**src/rtl/spike_sram_pkg.sv**
```systemverilog
// rtl/spike_sram_pkg.sv - shared constants, FSM states and address-wrap helper for the spike SRAM reader
package spike_sram_pkg;

    localparam int DEF_WORD_NUM = 350;
    localparam int DEF_ADDR_W   = 10;
    localparam int DEF_BIT_W    = 1;

    typedef enum logic [1:0] {
        ST_IDLE,
        ST_ISSUE,
        ST_DRAIN,
        ST_FIN
    } state_t;

    // Incrementer with a compare against the last valid word, avoiding a modulo.
    function automatic logic [DEF_ADDR_W-1:0] addr_inc(
        input logic [DEF_ADDR_W-1:0] addr,
        input logic [DEF_ADDR_W-1:0] last_addr
    );
        return (addr == last_addr) ? '0 : addr + 1'b1;
    endfunction

endpackage

```
**src/rtl/spk_sync_fifo.sv**
```systemverilog
// rtl/spk_sync_fifo.sv - single-clock FIFO with occupancy count; head word is presented combinationally
module spk_sync_fifo #(
    parameter int WIDTH = 2,
    parameter int DEPTH = 4
) (
    input  logic                     clk,
    input  logic                     rst_n,
    input  logic                     push,
    input  logic [WIDTH-1:0]         push_data,
    input  logic                     pop,
    output logic [WIDTH-1:0]         pop_data,
    output logic [$clog2(DEPTH):0]   count,
    output logic                     empty
);

    localparam int PW = $clog2(DEPTH);

    logic [WIDTH-1:0] mem_q [DEPTH];
    logic [PW-1:0]    wr_ptr_q, wr_ptr_d;
    logic [PW-1:0]    rd_ptr_q, rd_ptr_d;
    logic [PW:0]      count_q, count_d;
    logic             do_push, do_pop;

    assign do_push  = push && (count_q != (PW+1)'(DEPTH));
    assign do_pop   = pop && (count_q != '0);
    assign pop_data = mem_q[rd_ptr_q];
    assign count    = count_q;
    assign empty    = (count_q == '0);

    always_comb begin
        wr_ptr_d = do_push ? wr_ptr_q + 1'b1 : wr_ptr_q;
        rd_ptr_d = do_pop  ? rd_ptr_q + 1'b1 : rd_ptr_q;
        count_d  = count_q;
        case ({do_push, do_pop})
            2'b10:   count_d = count_q + 1'b1;
            2'b01:   count_d = count_q - 1'b1;
            default: count_d = count_q;
        endcase
    end

    always_ff @(posedge clk or negedge rst_n) begin
        if (!rst_n) begin
            wr_ptr_q <= '0;
            rd_ptr_q <= '0;
            count_q  <= '0;
        end else begin
            wr_ptr_q <= wr_ptr_d;
            rd_ptr_q <= rd_ptr_d;
            count_q  <= count_d;
        end
    end

    // Storage needs no reset: an empty FIFO never exposes its contents.
    always_ff @(posedge clk) begin
        if (do_push) begin
            mem_q[wr_ptr_q] <= push_data;
        end
    end

endmodule

```
**src/rtl/spike_frame_reader.sv**
```systemverilog
// rtl/spike_frame_reader.sv - issues wrapped sequential SRAM reads for a frame and streams the spikes out
module spike_frame_reader
    import spike_sram_pkg::*;
#(
    parameter int WORD_NUM   = DEF_WORD_NUM,
    parameter int ADDR_W     = DEF_ADDR_W,
    parameter int BIT_W      = DEF_BIT_W,
    parameter int FIFO_DEPTH = 4
) (
    input  logic              clk,
    input  logic              rst_n,
    input  logic              start,
    input  logic [ADDR_W-1:0] base_addr,
    input  logic [ADDR_W-1:0] frame_len,
    output logic              busy,
    output logic              done,
    output logic              sram_csb,
    output logic              sram_wsb,
    output logic [ADDR_W-1:0] sram_raddr,
    input  logic [BIT_W-1:0]  sram_rdata,
    output logic              spk_valid,
    input  logic              spk_ready,
    output logic [BIT_W-1:0]  spk_data,
    output logic              spk_last,
    output logic [ADDR_W-1:0] spike_cnt
);

    localparam int                CW        = $clog2(FIFO_DEPTH) + 1;
    localparam logic [ADDR_W-1:0] LAST_ADDR = ADDR_W'(WORD_NUM - 1);
    localparam logic [CW:0]       DEPTH_LIM = (CW+1)'(FIFO_DEPTH);

    state_t            state_q, state_d;
    logic              busy_q, busy_d;
    logic              done_q, done_d;
    logic              csb_q, csb_d;
    logic [ADDR_W-1:0] raddr_q, raddr_d;
    logic [ADDR_W-1:0] len_q, len_d;
    logic [ADDR_W-1:0] rd_cnt_q, rd_cnt_d;
    logic [ADDR_W-1:0] spike_cnt_q, spike_cnt_d;
    logic              issue_last_q, issue_last_d;
    logic              rvld_q, rvld_d;
    logic              rlast_q, rlast_d;
    logic [1:0]        inflight_q, inflight_d;

    logic [CW-1:0]     fifo_count;
    logic              fifo_empty;
    logic [BIT_W:0]    fifo_rdata;
    logic              pop;
    logic [CW:0]       occupancy;
    logic [ADDR_W-1:0] rd_cnt_inc;

    spk_sync_fifo #(
        .WIDTH (BIT_W + 1),
        .DEPTH (FIFO_DEPTH)
    ) u_fifo (
        .clk       (clk),
        .rst_n     (rst_n),
        .push      (rvld_q),
        .push_data ({rlast_q, sram_rdata}),
        .pop       (pop),
        .pop_data  (fifo_rdata),
        .count     (fifo_count),
        .empty     (fifo_empty)
    );

    assign pop        = ~fifo_empty & spk_ready;
    assign occupancy  = {1'b0, fifo_count} + {{(CW-1){1'b0}}, inflight_q};
    assign rd_cnt_inc = rd_cnt_q + 1'b1;

    always_comb begin
        state_d      = state_q;
        busy_d       = busy_q;
        done_d       = 1'b0;
        csb_d        = 1'b1;
        raddr_d      = raddr_q;
        len_d        = len_q;
        rd_cnt_d     = rd_cnt_q;
        issue_last_d = 1'b0;
        spike_cnt_d  = spike_cnt_q;

        if (pop && (fifo_rdata[BIT_W-1:0] == BIT_W'(1)) && (spike_cnt_q != '1)) begin
            spike_cnt_d = spike_cnt_q + 1'b1;
        end

        case (state_q)
            ST_IDLE: begin
                if (start) begin
                    len_d       = frame_len;
                    spike_cnt_d = '0;
                    rd_cnt_d    = '0;
                    if (frame_len == '0) begin
                        state_d = ST_FIN;
                        done_d  = 1'b1;
                    end else begin
                        // First read goes out on the start edge to keep latency at two cycles.
                        state_d      = ST_ISSUE;
                        busy_d       = 1'b1;
                        csb_d        = 1'b0;
                        raddr_d      = base_addr;
                        rd_cnt_d     = ADDR_W'(1);
                        issue_last_d = (frame_len == ADDR_W'(1));
                    end
                end
            end
            ST_ISSUE: begin
                if (rd_cnt_q == len_q) begin
                    state_d = ST_DRAIN;
                end else if (occupancy < DEPTH_LIM) begin
                    csb_d        = 1'b0;
                    raddr_d      = addr_inc(raddr_q, LAST_ADDR);
                    rd_cnt_d     = rd_cnt_inc;
                    issue_last_d = (rd_cnt_inc == len_q);
                end
            end
            ST_DRAIN: begin
                if (pop && fifo_rdata[BIT_W]) begin
                    state_d = ST_FIN;
                    busy_d  = 1'b0;
                    done_d  = 1'b1;
                end
            end
            ST_FIN: begin
                state_d = ST_IDLE;
            end
            default: state_d = ST_IDLE;
        endcase

        // Read data appears one cycle after the issue edge and is pushed on the edge after that.
        rvld_d     = ~csb_q;
        rlast_d    = issue_last_q;
        inflight_d = inflight_q + {1'b0, ~csb_d} - {1'b0, rvld_q};
    end

    always_ff @(posedge clk or negedge rst_n) begin
        if (!rst_n) begin
            state_q      <= ST_IDLE;
            busy_q       <= 1'b0;
            done_q       <= 1'b0;
            csb_q        <= 1'b1;
            raddr_q      <= '0;
            len_q        <= '0;
            rd_cnt_q     <= '0;
            spike_cnt_q  <= '0;
            issue_last_q <= 1'b0;
            rvld_q       <= 1'b0;
            rlast_q      <= 1'b0;
            inflight_q   <= '0;
        end else begin
            state_q      <= state_d;
            busy_q       <= busy_d;
            done_q       <= done_d;
            csb_q        <= csb_d;
            raddr_q      <= raddr_d;
            len_q        <= len_d;
            rd_cnt_q     <= rd_cnt_d;
            spike_cnt_q  <= spike_cnt_d;
            issue_last_q <= issue_last_d;
            rvld_q       <= rvld_d;
            rlast_q      <= rlast_d;
            inflight_q   <= inflight_d;
        end
    end

    assign busy       = busy_q;
    assign done       = done_q;
    assign sram_csb   = csb_q;
    assign sram_wsb   = 1'b1;
    assign sram_raddr = raddr_q;
    assign spike_cnt  = spike_cnt_q;
    assign spk_valid  = ~fifo_empty;
    assign spk_data   = fifo_empty ? '0 : fifo_rdata[BIT_W-1:0];
    assign spk_last   = ~fifo_empty & fifo_rdata[BIT_W];

endmodule

```
**config.mk**
```make
export PLATFORM = ihp-sg13g2
export DESIGN_NAME = spike_frame_reader
export DESIGN_NICKNAME = d
export VERILOG_FILES = /design/src/rtl/spike_sram_pkg.sv /design/src/rtl/spk_sync_fifo.sv /design/src/rtl/spike_frame_reader.sv
export SDC_FILE = /design/constraint.sdc
export NUM_CORES = 1
export LEC_CHECK = 0
export BUFFER_PORTS_ARGS = -buffer_cell sg13g2_buf_2
export CAP_MARGIN = 20
export CORE_MARGIN = 20
export CORE_UTILIZATION = 55
export CTS_CLUSTER_DIAMETER = 80
export DETAILED_ROUTE_END_ITERATION = 8
export PLACE_DENSITY_LB_ADDON = 0.08
export SYNTH_ARGS = -nofsm -noshare
export SYNTH_HDL_FRONTEND = slang
export SYNTH_SLANG_ARGS = --single-unit
```
**constraint.sdc**
```tcl
create_clock -name clk -period 3.1 [get_ports clk]
set_input_delay 0 -clock clk [delete_from_list [all_inputs] [get_ports clk]]
set_output_delay 0 -clock clk [all_outputs]
set_load 0.005 [all_outputs]
```
# Yosys cells after proc, flatten, opt, wreduce, memory -nomap -nowiden
# Memory sizes are Yosys's and may differ from the RTL's.
# Cells that the tools add are included.
op_classes:
  n_addsub: 10
  magnitude_cmp: 1
  n_eq_ne: 17
  muxes: 40
  bitwise: 5
  reduce_logical: 17
op_table:
  columns: ["operator", "n"]
  rows:
  - ["two-way mux 10 bit", 11]
  - ["case mux 10 bit (2 select lines)", 2]
  - ["adder 10 x 1 -> 10 bit (second input constant)", 3]
  - ["equality test 10 bit", 2]
  - ["two-way mux 1 bit", 17]
  - ["inequality test 2 bit (second input constant)", 6]
  - ["equality test 10 x 1 -> 1 bit (second input constant)", 1]
  - ["equality test 10 x 9 -> 1 bit (second input constant)", 1]
  - ["zero test 10 bit", 1]
  - ["inequality test 10 bit (second input constant)", 1]
  - ["two-way mux 2 bit", 4]
  - ["case mux 1 bit (2 select lines)", 4]
  - ["case mux 2 bit (4 select lines)", 1]
  - ["AND reduction 4 bit", 2]
  - ["equality test 2 bit (second input constant)", 3]
  - ["case mux 3 bit (2 select lines)", 1]
  - ["nonzero test 2 bit", 3]
  - ["logical AND 1 bit", 5]
  - ["AND reduction 5 bit", 1]
  - ["adder 2 x 1 -> 2 bit (second input constant)", 2]
  - ["adder 3 x 2 -> 4 bit", 1]
  - ["equality test 2 x 1 -> 1 bit (second input constant)", 2]
  - ["less-than comparator 4 x 3 -> 1 bit (second input constant)", 1]
  - ["adder 3 x 1 -> 3 bit (second input constant)", 1]
  - ["11 further kinds", 14]
word_totals:
  register_bits: 57
  mem_bits_rw: 8
  in_bits: 25
  output_inout_bits: 27
  word_cells: 106
  mem_count: 1
memory_table:
  columns: ["memory", "depth", "width", "read_ports", "rd_ports_with_merged_regs", "wr", "line_no", "text"]
  rows:
  - ["u_fifo.mem_q", 4, 2, 1, 0, 1, "spk_sync_fifo.sv:18", "logic [WIDTH-1:0] mem_q [DEPTH];"]

# Longest topological paths before layout
# Gate-level depths: netlist (run 1).
logic_depth:
  ltp_word: 8
  depth_mapped: 8
  depth_no_buf: 7

# Cells and area by module
# From an unflattened synthesis (run 1), not the netlist that was laid out.
unflattened:
  hier_cells: 369
  area_unflattened_um2: 6378.9
modules_own_cells:
  columns: ["mod", "instances", "cells_each", "area_each_um2", "seq_area_each_um2"]
  rows:
  - ["spike_frame_reader", 1, 311, 5076.2, 2449.4]
  - ["spk_sync_fifo", 1, 58, 1302.7, 734.8]

# Least setup slack after synthesis (run 1)
# Ideal clock, no wire load.
synth_timing:
  kind: "reg2reg"
  start: "register rd_cnt_q[2]"
  end: "register raddr_q[3] (netlist: sram_raddr[3])"
  arrival_ps: 1218
  required_time_ps: 2972
  slack_ps: 1754
  path_stages_with_launch: 8
  path_buffers: 1
  cell_sequence: "dfrbpq_1 -> xnor2_1 -> and4_1 -> nand4_1 -> a21oi_2 -> buf_2 -> o21ai_1 -> o21ai_1"
synth_between:
  elab_chain_len: 3
synth_lines:
  columns: ["item", "line_no", "text"]
  rows:
  - ["from (decl)", "spike_frame_reader.sv:38", "logic [ADDR_W-1:0] rd_cnt_q, rd_cnt_d;"]
  - ["from (signal assigned)", "spike_frame_reader.sv:155", "rd_cnt_q <= rd_cnt_d;"]
  - ["equality test 10 bit", "spike_frame_reader.sv:106", "if (rd_cnt_q == len_q) begin"]
  - ["inequality test 2 bit (no line)", null, null]
  - ["AND reduction 5 bit (no line)", null, null]
  - ["to (signal assigned)", "spike_frame_reader.sv:153", "raddr_q <= raddr_d;"]
  - ["to (decl)", "spike_frame_reader.sv:36", "logic [ADDR_W-1:0] raddr_q, raddr_d;"]
# Every way passes these cells.
# A chain may end at the register's enable or synchronous reset.

# Final worst setup path (run 1)
layout_timing:
  start: "register rd_cnt_q[2]"
  end: "register raddr_q[0] (netlist: sram_raddr[0])"
# The elaborated chain is that of the path after synthesis.

==> results.ini, run 1 <==
[die]
die_width_um=146.2
die_h_um=146.2
dieArea_mm2=0.02138
core_mm2=0.01078
row_count=27
tapcell.inserted=0
floorplan.io_pins=52
floorplan.initialDensity=0.5759

[cts]
worst_setup_hold_path_clk_slew_ns=0.03
tritoncts=built
cts_hold_fix_bufs=24
numCtsBuffers=17
setup_fix_bufs_post_cts=0
clock-sinks=65
postCtsResizedCells=0
clkLatencyLatePin_ns=0.33
ctsLongestPathBuffers=2
h-tree-depth=4
clk_root_buffer_cell=buf_4

[setup_path]
critical_path_peak_fanout=7
cp-end-kind=flip-flop
cp.arrival_ns=1.90
start_kind=flip-flop
timing.critical_path.required_ns=3.31
critPathKind=flip-flop to flip-flop

[global_routing]
global_route.usage.total=0.07560
global_route_total_overflow=0
grt_pass1_wl_um=18320
grt_pass1_vias=3013
grt_start_max_net_pins=17
antenna_found_initial=0

[route]
route.layer.metal2.wl_um=6117
final_antenna_net_count=0
wirelength_um=11430
dr_total_vias=2921
post_drt_via_cell_ratio=6.228
drt_first_pass_iters=4
drt-initial-drc-count=113
detailroute.wirelength.metal3_um=4793
metal4WireLength_um=519
drcViolationCount=0
wire_per_inst_um=24.37

[timing]
clk_skew_ns=0.004470
hold-worst-slack_ns=0.2024
setup_total_negative_slack_ns=0
tightest_slew_ns=0.4790
slew_headroom=0.8090
timing.final.hold_violations=0
max_freq_mhz=592.4
layout_worst_path_cycle_share=0.5445
fanout_violations=1
setup_viol=0
min_period_ns=1.688
drv_slew=0
rsz0062_at_grt=no

[finish]
drive_above_1_share=0.1471
layout_common_cells=dfrbpq_1, buf_2, nor2_1
antenna_cells=0
design.final.nets=481
final_core_utilization=0.7044
area_growth_syn_to_layout_pct=22.30
most_common_cell_after_layout_fill_and_taps_aside=dfrbpq_1
nFillCells=485

[logic_synthesis]
syn_area_mm2=0.006207
cell_variety_after_synth=32
yosys-top-cells-area=dfrbpq_1, mux2_1, xnor2_1
yosys_most_used_dff=dfrbpq_1
syn-mean-instance-area_um2=17.79
syn_inst=349
synth_sequential_area_ratio=0.5130
synth_largest_type_area_fraction=0.5130
ys_seq_elements=65
synth_largest_area_cell=dfrbpq_1
synthesis.yosys.warnings=1

[placed_design]
numPortBuffers=50
gp_congestion=0.5010
detailed_place_hpwl_um=8285

[hold_path]
timing.hold.worst.class=flip-flop to flip-flop

[run]
max_cap_violations=0

[power]
p_per_area_mw_per_mm2=448.8
peakVddDrop_uv=5991
cellLeakagePower_uw=0.2549

[run_status]
outcome=finished with violations
failed_checks=fanout limit

==> kinds of logic (layout without fill, tap and decap cells) <==
group,count (synthesis),count (layout),synth area share
AND/OR/NAND/NOR,132,132,0.1938
multiplexers,23,23,0.07688
XOR/XNOR,35,35,0.08185
flip-flops,65,65,0.5130
buffers and inverters,32,144,0.03830
AO/OA/AOI/OAI,61,61,0.09494
other,1,9,0.001169
==> cell type report <==
class                   instances  area, um2  share of cell area
inverters                      20      114.3             0.01506
tie cells                       9      65.32            0.008604
clock inverters                15      81.65             0.01076
multi-input cells             251       2778              0.3659
clock buffers                  17      391.9             0.05163
flip-flops and latches         65       3184              0.4195
repair buffers                 92      976.1              0.1286
==> per-layer routing <==
layer | GRT usage | share of wire | vias to the layer above
Metal1 | - | - | 1491
Metal4 | 0.004095 | 0.045 | 0
Metal2 | 0.1935 | 0.54 | 1339
Metal3 | 0.1149 | 0.42 | 91
Metal5 | 0 | 0 | -
==> sequential cells by signal, summed over array words and instances, names as in the netlist, 2 cells and up <==
name / flops
u_fifo.wr_ptr_q: 2
len_q: 10
sram_raddr: 10
state_q: 2
rd_cnt_q: 10
u_fifo.rd_ptr_q: 2
u_fifo.count: 3
spike_cnt: 10
inflight_q: 2
u_fifo.mem_q: 8
==> power by group <==
| part | switching [uW] | total [uW] | internal, uW |
|---|---|---|---|
| clock | 246 | 649 | 403 |
| combinational | 469 | 971 | 501 |
| sequential | 222 | 1790 | 1570 |
| total | 937 | 3410 | 2470 |
==> per-stage QoR <==
stage                     worst slack (ns)  area (um2)  power (uW)  std cells
after floorplan                      1.754        6265        2467        357
after CTS                            1.431        7591        3419        469
after detailed placement             1.439        6726        2738        413
after global routing                 1.296        7591        3590        469
after global placement               1.449        6726        2715        413
final                                1.412        7591        3407        469
==> path summary, 6_finish.rpt <==
kind / cells after the start / startpoint / slack (ns) / endpoint
worst max-delay path: 8 / rd_cnt_q[2] / 1.41 / sram_raddr[0]
worst min register to register: 0 / issue_last_q / 0.20 / rlast_q
worst max register to register: 8 / rd_cnt_q[2] / 1.41 / sram_raddr[0]
worst min-delay path: 0 / issue_last_q / 0.20 / rlast_q
min in group asynchronous: 2 / rst_n / 0.26 / len_q[6]
max in group asynchronous: 6 / rst_n / 2.03 / spike_cnt[3]
==> cells in the mapped netlist, types with 5 or more instances <==
cell / instances
a21oi_1: 15
and4_1: 5
nand2_1: 15
dfrbpq_1: 65
buf_1: 8
xor2_1: 11
nor3_1: 12
inv_1: 19
xnor2_1: 24
nand3_1: 13
nand2b_1: 6
and2_1: 8
nand4_1: 10
nor2_1: 37
o21ai_1: 31
nor2b_1: 10
mux2_1: 20
a22oi_1: 12
==> critical path: stages (launching register included) <==
cell and delay (ns):
dfrbpq_1 0.23, xnor2_1 0.17, and4_1 0.20, nand4_1 0.30
a21oi_2 0.26, inv_4 0.06, buf_1 0.13, mux2_1 0.15
nand2b_1 0.06
No activity file was read; power rests on OpenSTA's default activity.
==> run 2: changes to the inputs <==
- clock period: 3.1 -> 1.6 ns (I/O delays scaled with it)
==> results.ini, run 2 (same netlist as run 1, synthesis figures left out) <==
[route]
detailroute.wirelength.metal3_um=4932  ; +2.9%
post_drt_via_cell_ratio=6.142  ; -1.4%
dr_total_vias=2948  ; +0.92%
route.layer.metal2.wl_um=6316  ; +3.3%
metal4WireLength_um=553  ; +6.6%
wire_per_inst_um=24.59  ; +0.91%
drt-initial-drc-count=164  ; +45%
final_antenna_net_count=0  ; unchanged
drt_first_pass_iters=4  ; unchanged
drcViolationCount=0  ; unchanged
wirelength_um=11800  ; +3.3%

[run_status]
outcome=finished with violations
failed_checks=fanout limit

[die]
floorplan.io_pins=52  ; unchanged
dieArea_mm2=0.02138  ; unchanged
die_width_um=146.2  ; unchanged
tapcell.inserted=0  ; unchanged
core_mm2=0.01078  ; unchanged
floorplan.initialDensity=0.5759  ; unchanged
row_count=27  ; unchanged
die_h_um=146.2  ; unchanged

[placed_design]
numPortBuffers=50  ; unchanged
detailed_place_hpwl_um=8616  ; +4.0%
gp_congestion=0.5063  ; +1.1%
place_worst_setup_slack_ns=0.1392  ; -1.299 ns

[cts]
postCtsResizedCells=0  ; unchanged
clkLatencyLatePin_ns=0.33  ; about the same
h-tree-depth=4  ; unchanged
clk_root_buffer_cell=buf_4
ctsLongestPathBuffers=2  ; unchanged
clock-sinks=65  ; unchanged
numCtsBuffers=17  ; unchanged
tritoncts=built
worst_setup_hold_path_clk_slew_ns=0.03  ; about the same

[timing]
timing.final.hold_violations=0  ; unchanged
min_period_ns=1.481  ; -0.2066 ns
worst_slack_ns=0.1186  ; -1.293 ns
setup_viol=0  ; unchanged
rsz0062_at_grt=no
drv_slew=0  ; unchanged
setup_total_negative_slack_ns=0  ; unchanged
layout_worst_path_cycle_share=0.9259  ; +0.3814
max_freq_mhz=675.0  ; +14%
fanout_violations=1  ; unchanged
tightest_slew_ns=0.3418  ; -0.1372 ns
slew_headroom=0.8637  ; +0.05470
hold-worst-slack_ns=0.1966  ; -0.005811 ns
clk_skew_ns=0.003344  ; -0.001126 ns

[setup_path]
timing.critical_path.required_ns=1.81  ; -1.50 ns
cp-end-kind=flip-flop
critical_path_peak_fanout=6  ; -1
most_frequent_cp_cell=xnor2_1
cp.arrival_ns=1.69  ; -0.21 ns
critPathKind=flip-flop to flip-flop
critical-path-slowest-cell=dfrbpq_1
path_cells=xnor2_1 -> and4_1 -> nand4_1 -> buf_1 -> a221oi_1 -> a22oi_1 -> xnor2_1
worst_path_largest_cell_delay_ns=0.24  ; -0.06 ns
start_kind=flip-flop

[global_routing]
grt_pass1_wl_um=18800  ; +2.6%
grt_start_max_net_pins=17  ; unchanged
grt_pass1_vias=2977  ; -1.2%
global_route.usage.total=0.07794  ; +0.002335
global_route_total_overflow=0  ; unchanged
antenna_found_initial=0  ; unchanged

[finish]
multi_input_area_mm2=0.002778  ; unchanged
layout.area.seq_mm2=0.003184  ; unchanged
drive_above_1_share=0.1458  ; -0.001288
area_growth_syn_to_layout_pct=23.91
antenna_cells=0  ; unchanged
most_common_cell_after_layout_fill_and_taps_aside=dfrbpq_1
nFillCells=502  ; +3.5%
layout_common_cells=dfrbpq_1, buf_2, nor2_1
design.final.nets=492  ; +2.3%

[power]
peakVddDrop_uv=9158  ; +53%
cellLeakagePower_uw=0.2449  ; -3.9%
p_per_area_mw_per_mm2=865.6  ; +93%

[run]
max_cap_violations=0  ; unchanged

[hold_path]
timing.hold.worst.class=flip-flop to flip-flop

## run 2: cell count changes in the layout (fill, tap and decap cells not counted)
cell,delta
buf_1,+8
buf_2,+1
dlygate4sd3_1,+2
## run 2: cell type report
cell class	count	share of cell area
clock buffer	17	0.05096
clock inverter	15	0.01062
inverter	20	0.01486
multi-input combinational	251	0.3612
sequential	65	0.4140
tie	9	0.008493
timing repair buffer	103	0.1399
## run 2: where the power goes
part	switching [uW]	internal, uW	total [uW]
clock	480	780	1260
combinational	923	1000	1930
sequential	438	3030	3470
total	1840	4820	6660
## run 2: path summary, 6_finish.rpt
check | to | start | slack (ns) | cells past startpoint
max | inflight_q[1] | rd_cnt_q[2] | 0.12 | 7
min reg2reg | rlast_q | issue_last_q | 0.20 | 0
max in group asynchronous | spike_cnt[3] | rst_n | 0.84 | 4
max reg2reg | inflight_q[1] | rd_cnt_q[2] | 0.12 | 7
min | rlast_q | issue_last_q | 0.20 | 0
min in group asynchronous | sram_raddr[1] | rst_n | 0.27 | 2
## run 2: per-stage QoR
stage,std cells,total power [uW],util,area (um2)
final,480,6657,0.7136,7691
after global routing,480,7008,0.7136,7691
after CTS,478,6660,0.7123,7677
after detailed placement,420,5342,0.6290,6779
after global placement,420,5287,0.6290,6779
after floorplan,357,4780,-,6265
## run 2: critical path, delay by kind of cell (launching register included)
kind,cells,cell delay [ns]
flops,1,0.24
buf+inv,1,0.17
xor+xnor,2,0.29
simple gates,2,0.41
compound gates,2,0.26
## run 2: routing by layer
| metal | track usage | vias to the layer above | part of all wire |
|---|---|---|---|
| Metal5 | 0 | - | 0 |
| Metal4 | 0.002371 | 0 | 0.047 |
| Metal3 | 0.1141 | 79 | 0.42 |
| Metal2 | 0.2071 | 1357 | 0.54 |
| Metal1 | - | 1512 | - |
## run 2: what timing repair did
item                       4_1_cts  5_1_grt
hold buffers                    26        0
setup endpoints to repair        0        1
setup buffers                    0        2
hold endpoints to repair        32        0
==> run 3: changes to the inputs <==
- CORE_UTILIZATION: 55 -> 50
==> results.ini, run 3 (same netlist as run 1, synthesis figures left out) <==
[run_status]
outcome=finished with violations
failed_checks=fanout limit

[setup_path]
critPathKind=flip-flop to flip-flop
rr_startpoint=rd_cnt_q[2]
cp.arrival_ns=1.66  ; -0.03 ns
timing.critical_path.from=rd_cnt_q[2]
critical_path_peak_fanout=6  ; unchanged
start_kind=flip-flop
timing.reg2reg.worst_path_depth=7  ; unchanged
timing.critical_path.required_ns=1.81  ; about the same
cp-end-kind=flip-flop

[timing]
max_freq_mhz=687.2  ; +1.8%
rsz0062_at_grt=no
setup_total_negative_slack_ns=0  ; unchanged
fanout_violations=1  ; unchanged
layout_worst_path_cycle_share=0.9095  ; -0.01640
setup_viol=0  ; unchanged
drv_slew=0  ; unchanged
tightest_slew_ns=0.3529  ; +0.01110 ns
timing.final.hold_violations=0  ; unchanged
min_period_ns=1.455  ; -0.02625 ns
slew_headroom=0.8593  ; -0.004426
clk_skew_ns=0.006830  ; +0.003486 ns
hold-worst-slack_ns=0.1938  ; -0.002830 ns

[die]
row_count=28  ; +3.7%
die_width_um=151.4  ; +3.5%
dieArea_mm2=0.02293  ; +7.2%
die_h_um=151.4  ; +3.5%
tapcell.inserted=0  ; unchanged
core_mm2=0.01174  ; +8.9%
floorplan.io_pins=52  ; unchanged
floorplan.initialDensity=0.5289  ; -0.04701

[hold_path]
min_delay_path_depth=0  ; unchanged
worstHoldStart=issue_last_q
timing.hold.worst.class=flip-flop to flip-flop

[finish]
antenna_cells=0  ; unchanged
layout_common_cells=dfrbpq_1, buf_2, nor2_1
design.final.nets=500  ; +1.6%
drive_above_1_share=0.1434  ; -0.002391
area_growth_syn_to_layout_pct=24.64
nFillCells=572  ; +14%
most_common_cell_after_layout_fill_and_taps_aside=dfrbpq_1

[global_routing]
antenna_found_initial=0  ; unchanged
grt_start_max_net_pins=17  ; unchanged
global_route.usage.total=0.07142  ; -0.006520
global_route_total_overflow=0  ; unchanged
grt_pass1_wl_um=18690  ; -0.57%
grt_pass1_vias=2974  ; -0.10%

[route]
final_antenna_net_count=0  ; unchanged
dr_total_vias=2903  ; -1.5%
drcViolationCount=0  ; unchanged
drt-initial-drc-count=178  ; +8.5%
post_drt_via_cell_ratio=5.949  ; -3.1%
wire_per_inst_um=23.99  ; -2.4%
wirelength_um=11710  ; -0.80%
drt_first_pass_iters=4  ; unchanged

[cts]
ctsLongestPathBuffers=2  ; unchanged
clock-sinks=65  ; unchanged
worst_setup_hold_path_clk_slew_ns=0.03  ; about the same
h-tree-depth=4  ; unchanged
clkLatencyLatePin_ns=0.34  ; about the same
tritoncts=built
numCtsBuffers=17  ; unchanged
clk_root_buffer_cell=buf_4

[power]
peakVddDrop_uv=18970  ; +110%
power_switching_share=0.2745  ; -0.001953
p_per_area_mw_per_mm2=858.7  ; -0.79%
power.share.clock=0.191  ; +0.002
total_switching_power_uw=1824  ; -0.91%
cellLeakagePower_uw=0.2995  ; +22%
power.combinational.fraction=0.291  ; +0.002
seqPwrFrac=0.519  ; -0.002
internal_power_uw=4819  ; about the same

[placed_design]
numPortBuffers=50  ; unchanged
detailed_place_hpwl_um=8646  ; +0.36%
gp_congestion=0.5335  ; +5.4%

[run]
max_cap_violations=0  ; unchanged

-- run 3: final timing paths --
check,endpoint,slack [ns]
min reg2reg,rlast_q,0.19
max in group asynchronous,rd_cnt_q[6],0.79
min in group asynchronous,sram_raddr[8],0.27
min,rlast_q,0.19
max reg2reg,rd_cnt_q[8],0.14
max,rd_cnt_q[8],0.14
-- run 3: layer usage --
| layer | wire length (um) | global-route usage | share of wire |
|---|---|---|---|
| Metal2 | 6096 | 0.1824 | 0.52 |
| Metal5 | 36 | 0 | 0.0031 |
| Metal4 | 303 | 0 | 0.026 |
| Metal3 | 5273 | 0.1117 | 0.45 |
-- run 3: layout make-up --
| class | instances | area (um2) | share of cell area |
|---|---|---|---|
| clock buffers | 17 | 391.9 | 0.05066 |
| clock inverters | 15 | 81.65 | 0.01055 |
| inverters | 20 | 114.3 | 0.01477 |
| multi-input cells | 251 | 2778 | 0.3591 |
| flip-flops and latches | 65 | 3184 | 0.4116 |
| tie cells | 9 | 65.32 | 0.008443 |
| repair buffers | 111 | 1121 | 0.1449 |
-- run 3: power groups by stage --
stage	logic [uW]	registers [uW]	clock network (uW)
after global routing	2150	3510	1370
after detailed placement	1860	3470	0
final	1930	3450	1270
after CTS	1920	3450	1290
after global placement	1830	3460	0
after floorplan	1440	3340	0
-- run 3: critical path: stages, from the launching register on --
cell,delay [ns]
dfrbpq_1,0.25
xnor2_1,0.17
and4_1,0.21
and4_1,0.27
nor4_1,0.09
buf_1,0.12
a21o_1,0.13
a21oi_1,0.07
-- run 3: metrics by stage --
stage / cell area (um2) / utilization / instances / setup slack [ns] / power, uW
2_1_floorplan: 6265 / - / 357 / 0.2544 / 4780
3_3_place_gp: 6842 / 0.5830 / 429 / 0.1685 / 5292
3_5_place_dp: 6842 / 0.5830 / 429 / 0.1039 / 5334
4_1_cts: 7708 / 0.6568 / 485 / 0.07354 / 6659
5_1_grt: 7737 / 0.6592 / 488 / 0.01547 / 7031
6_report: 7737 / 0.6592 / 488 / 0.1449 / 6644
-- run 3: what timing repair did --
item                       4_1_cts  5_1_grt
resized for setup                0        0
hold buffers                    24        0
hold endpoints to repair        33        0
setup endpoints to repair        0       10
setup buffers                    0        3
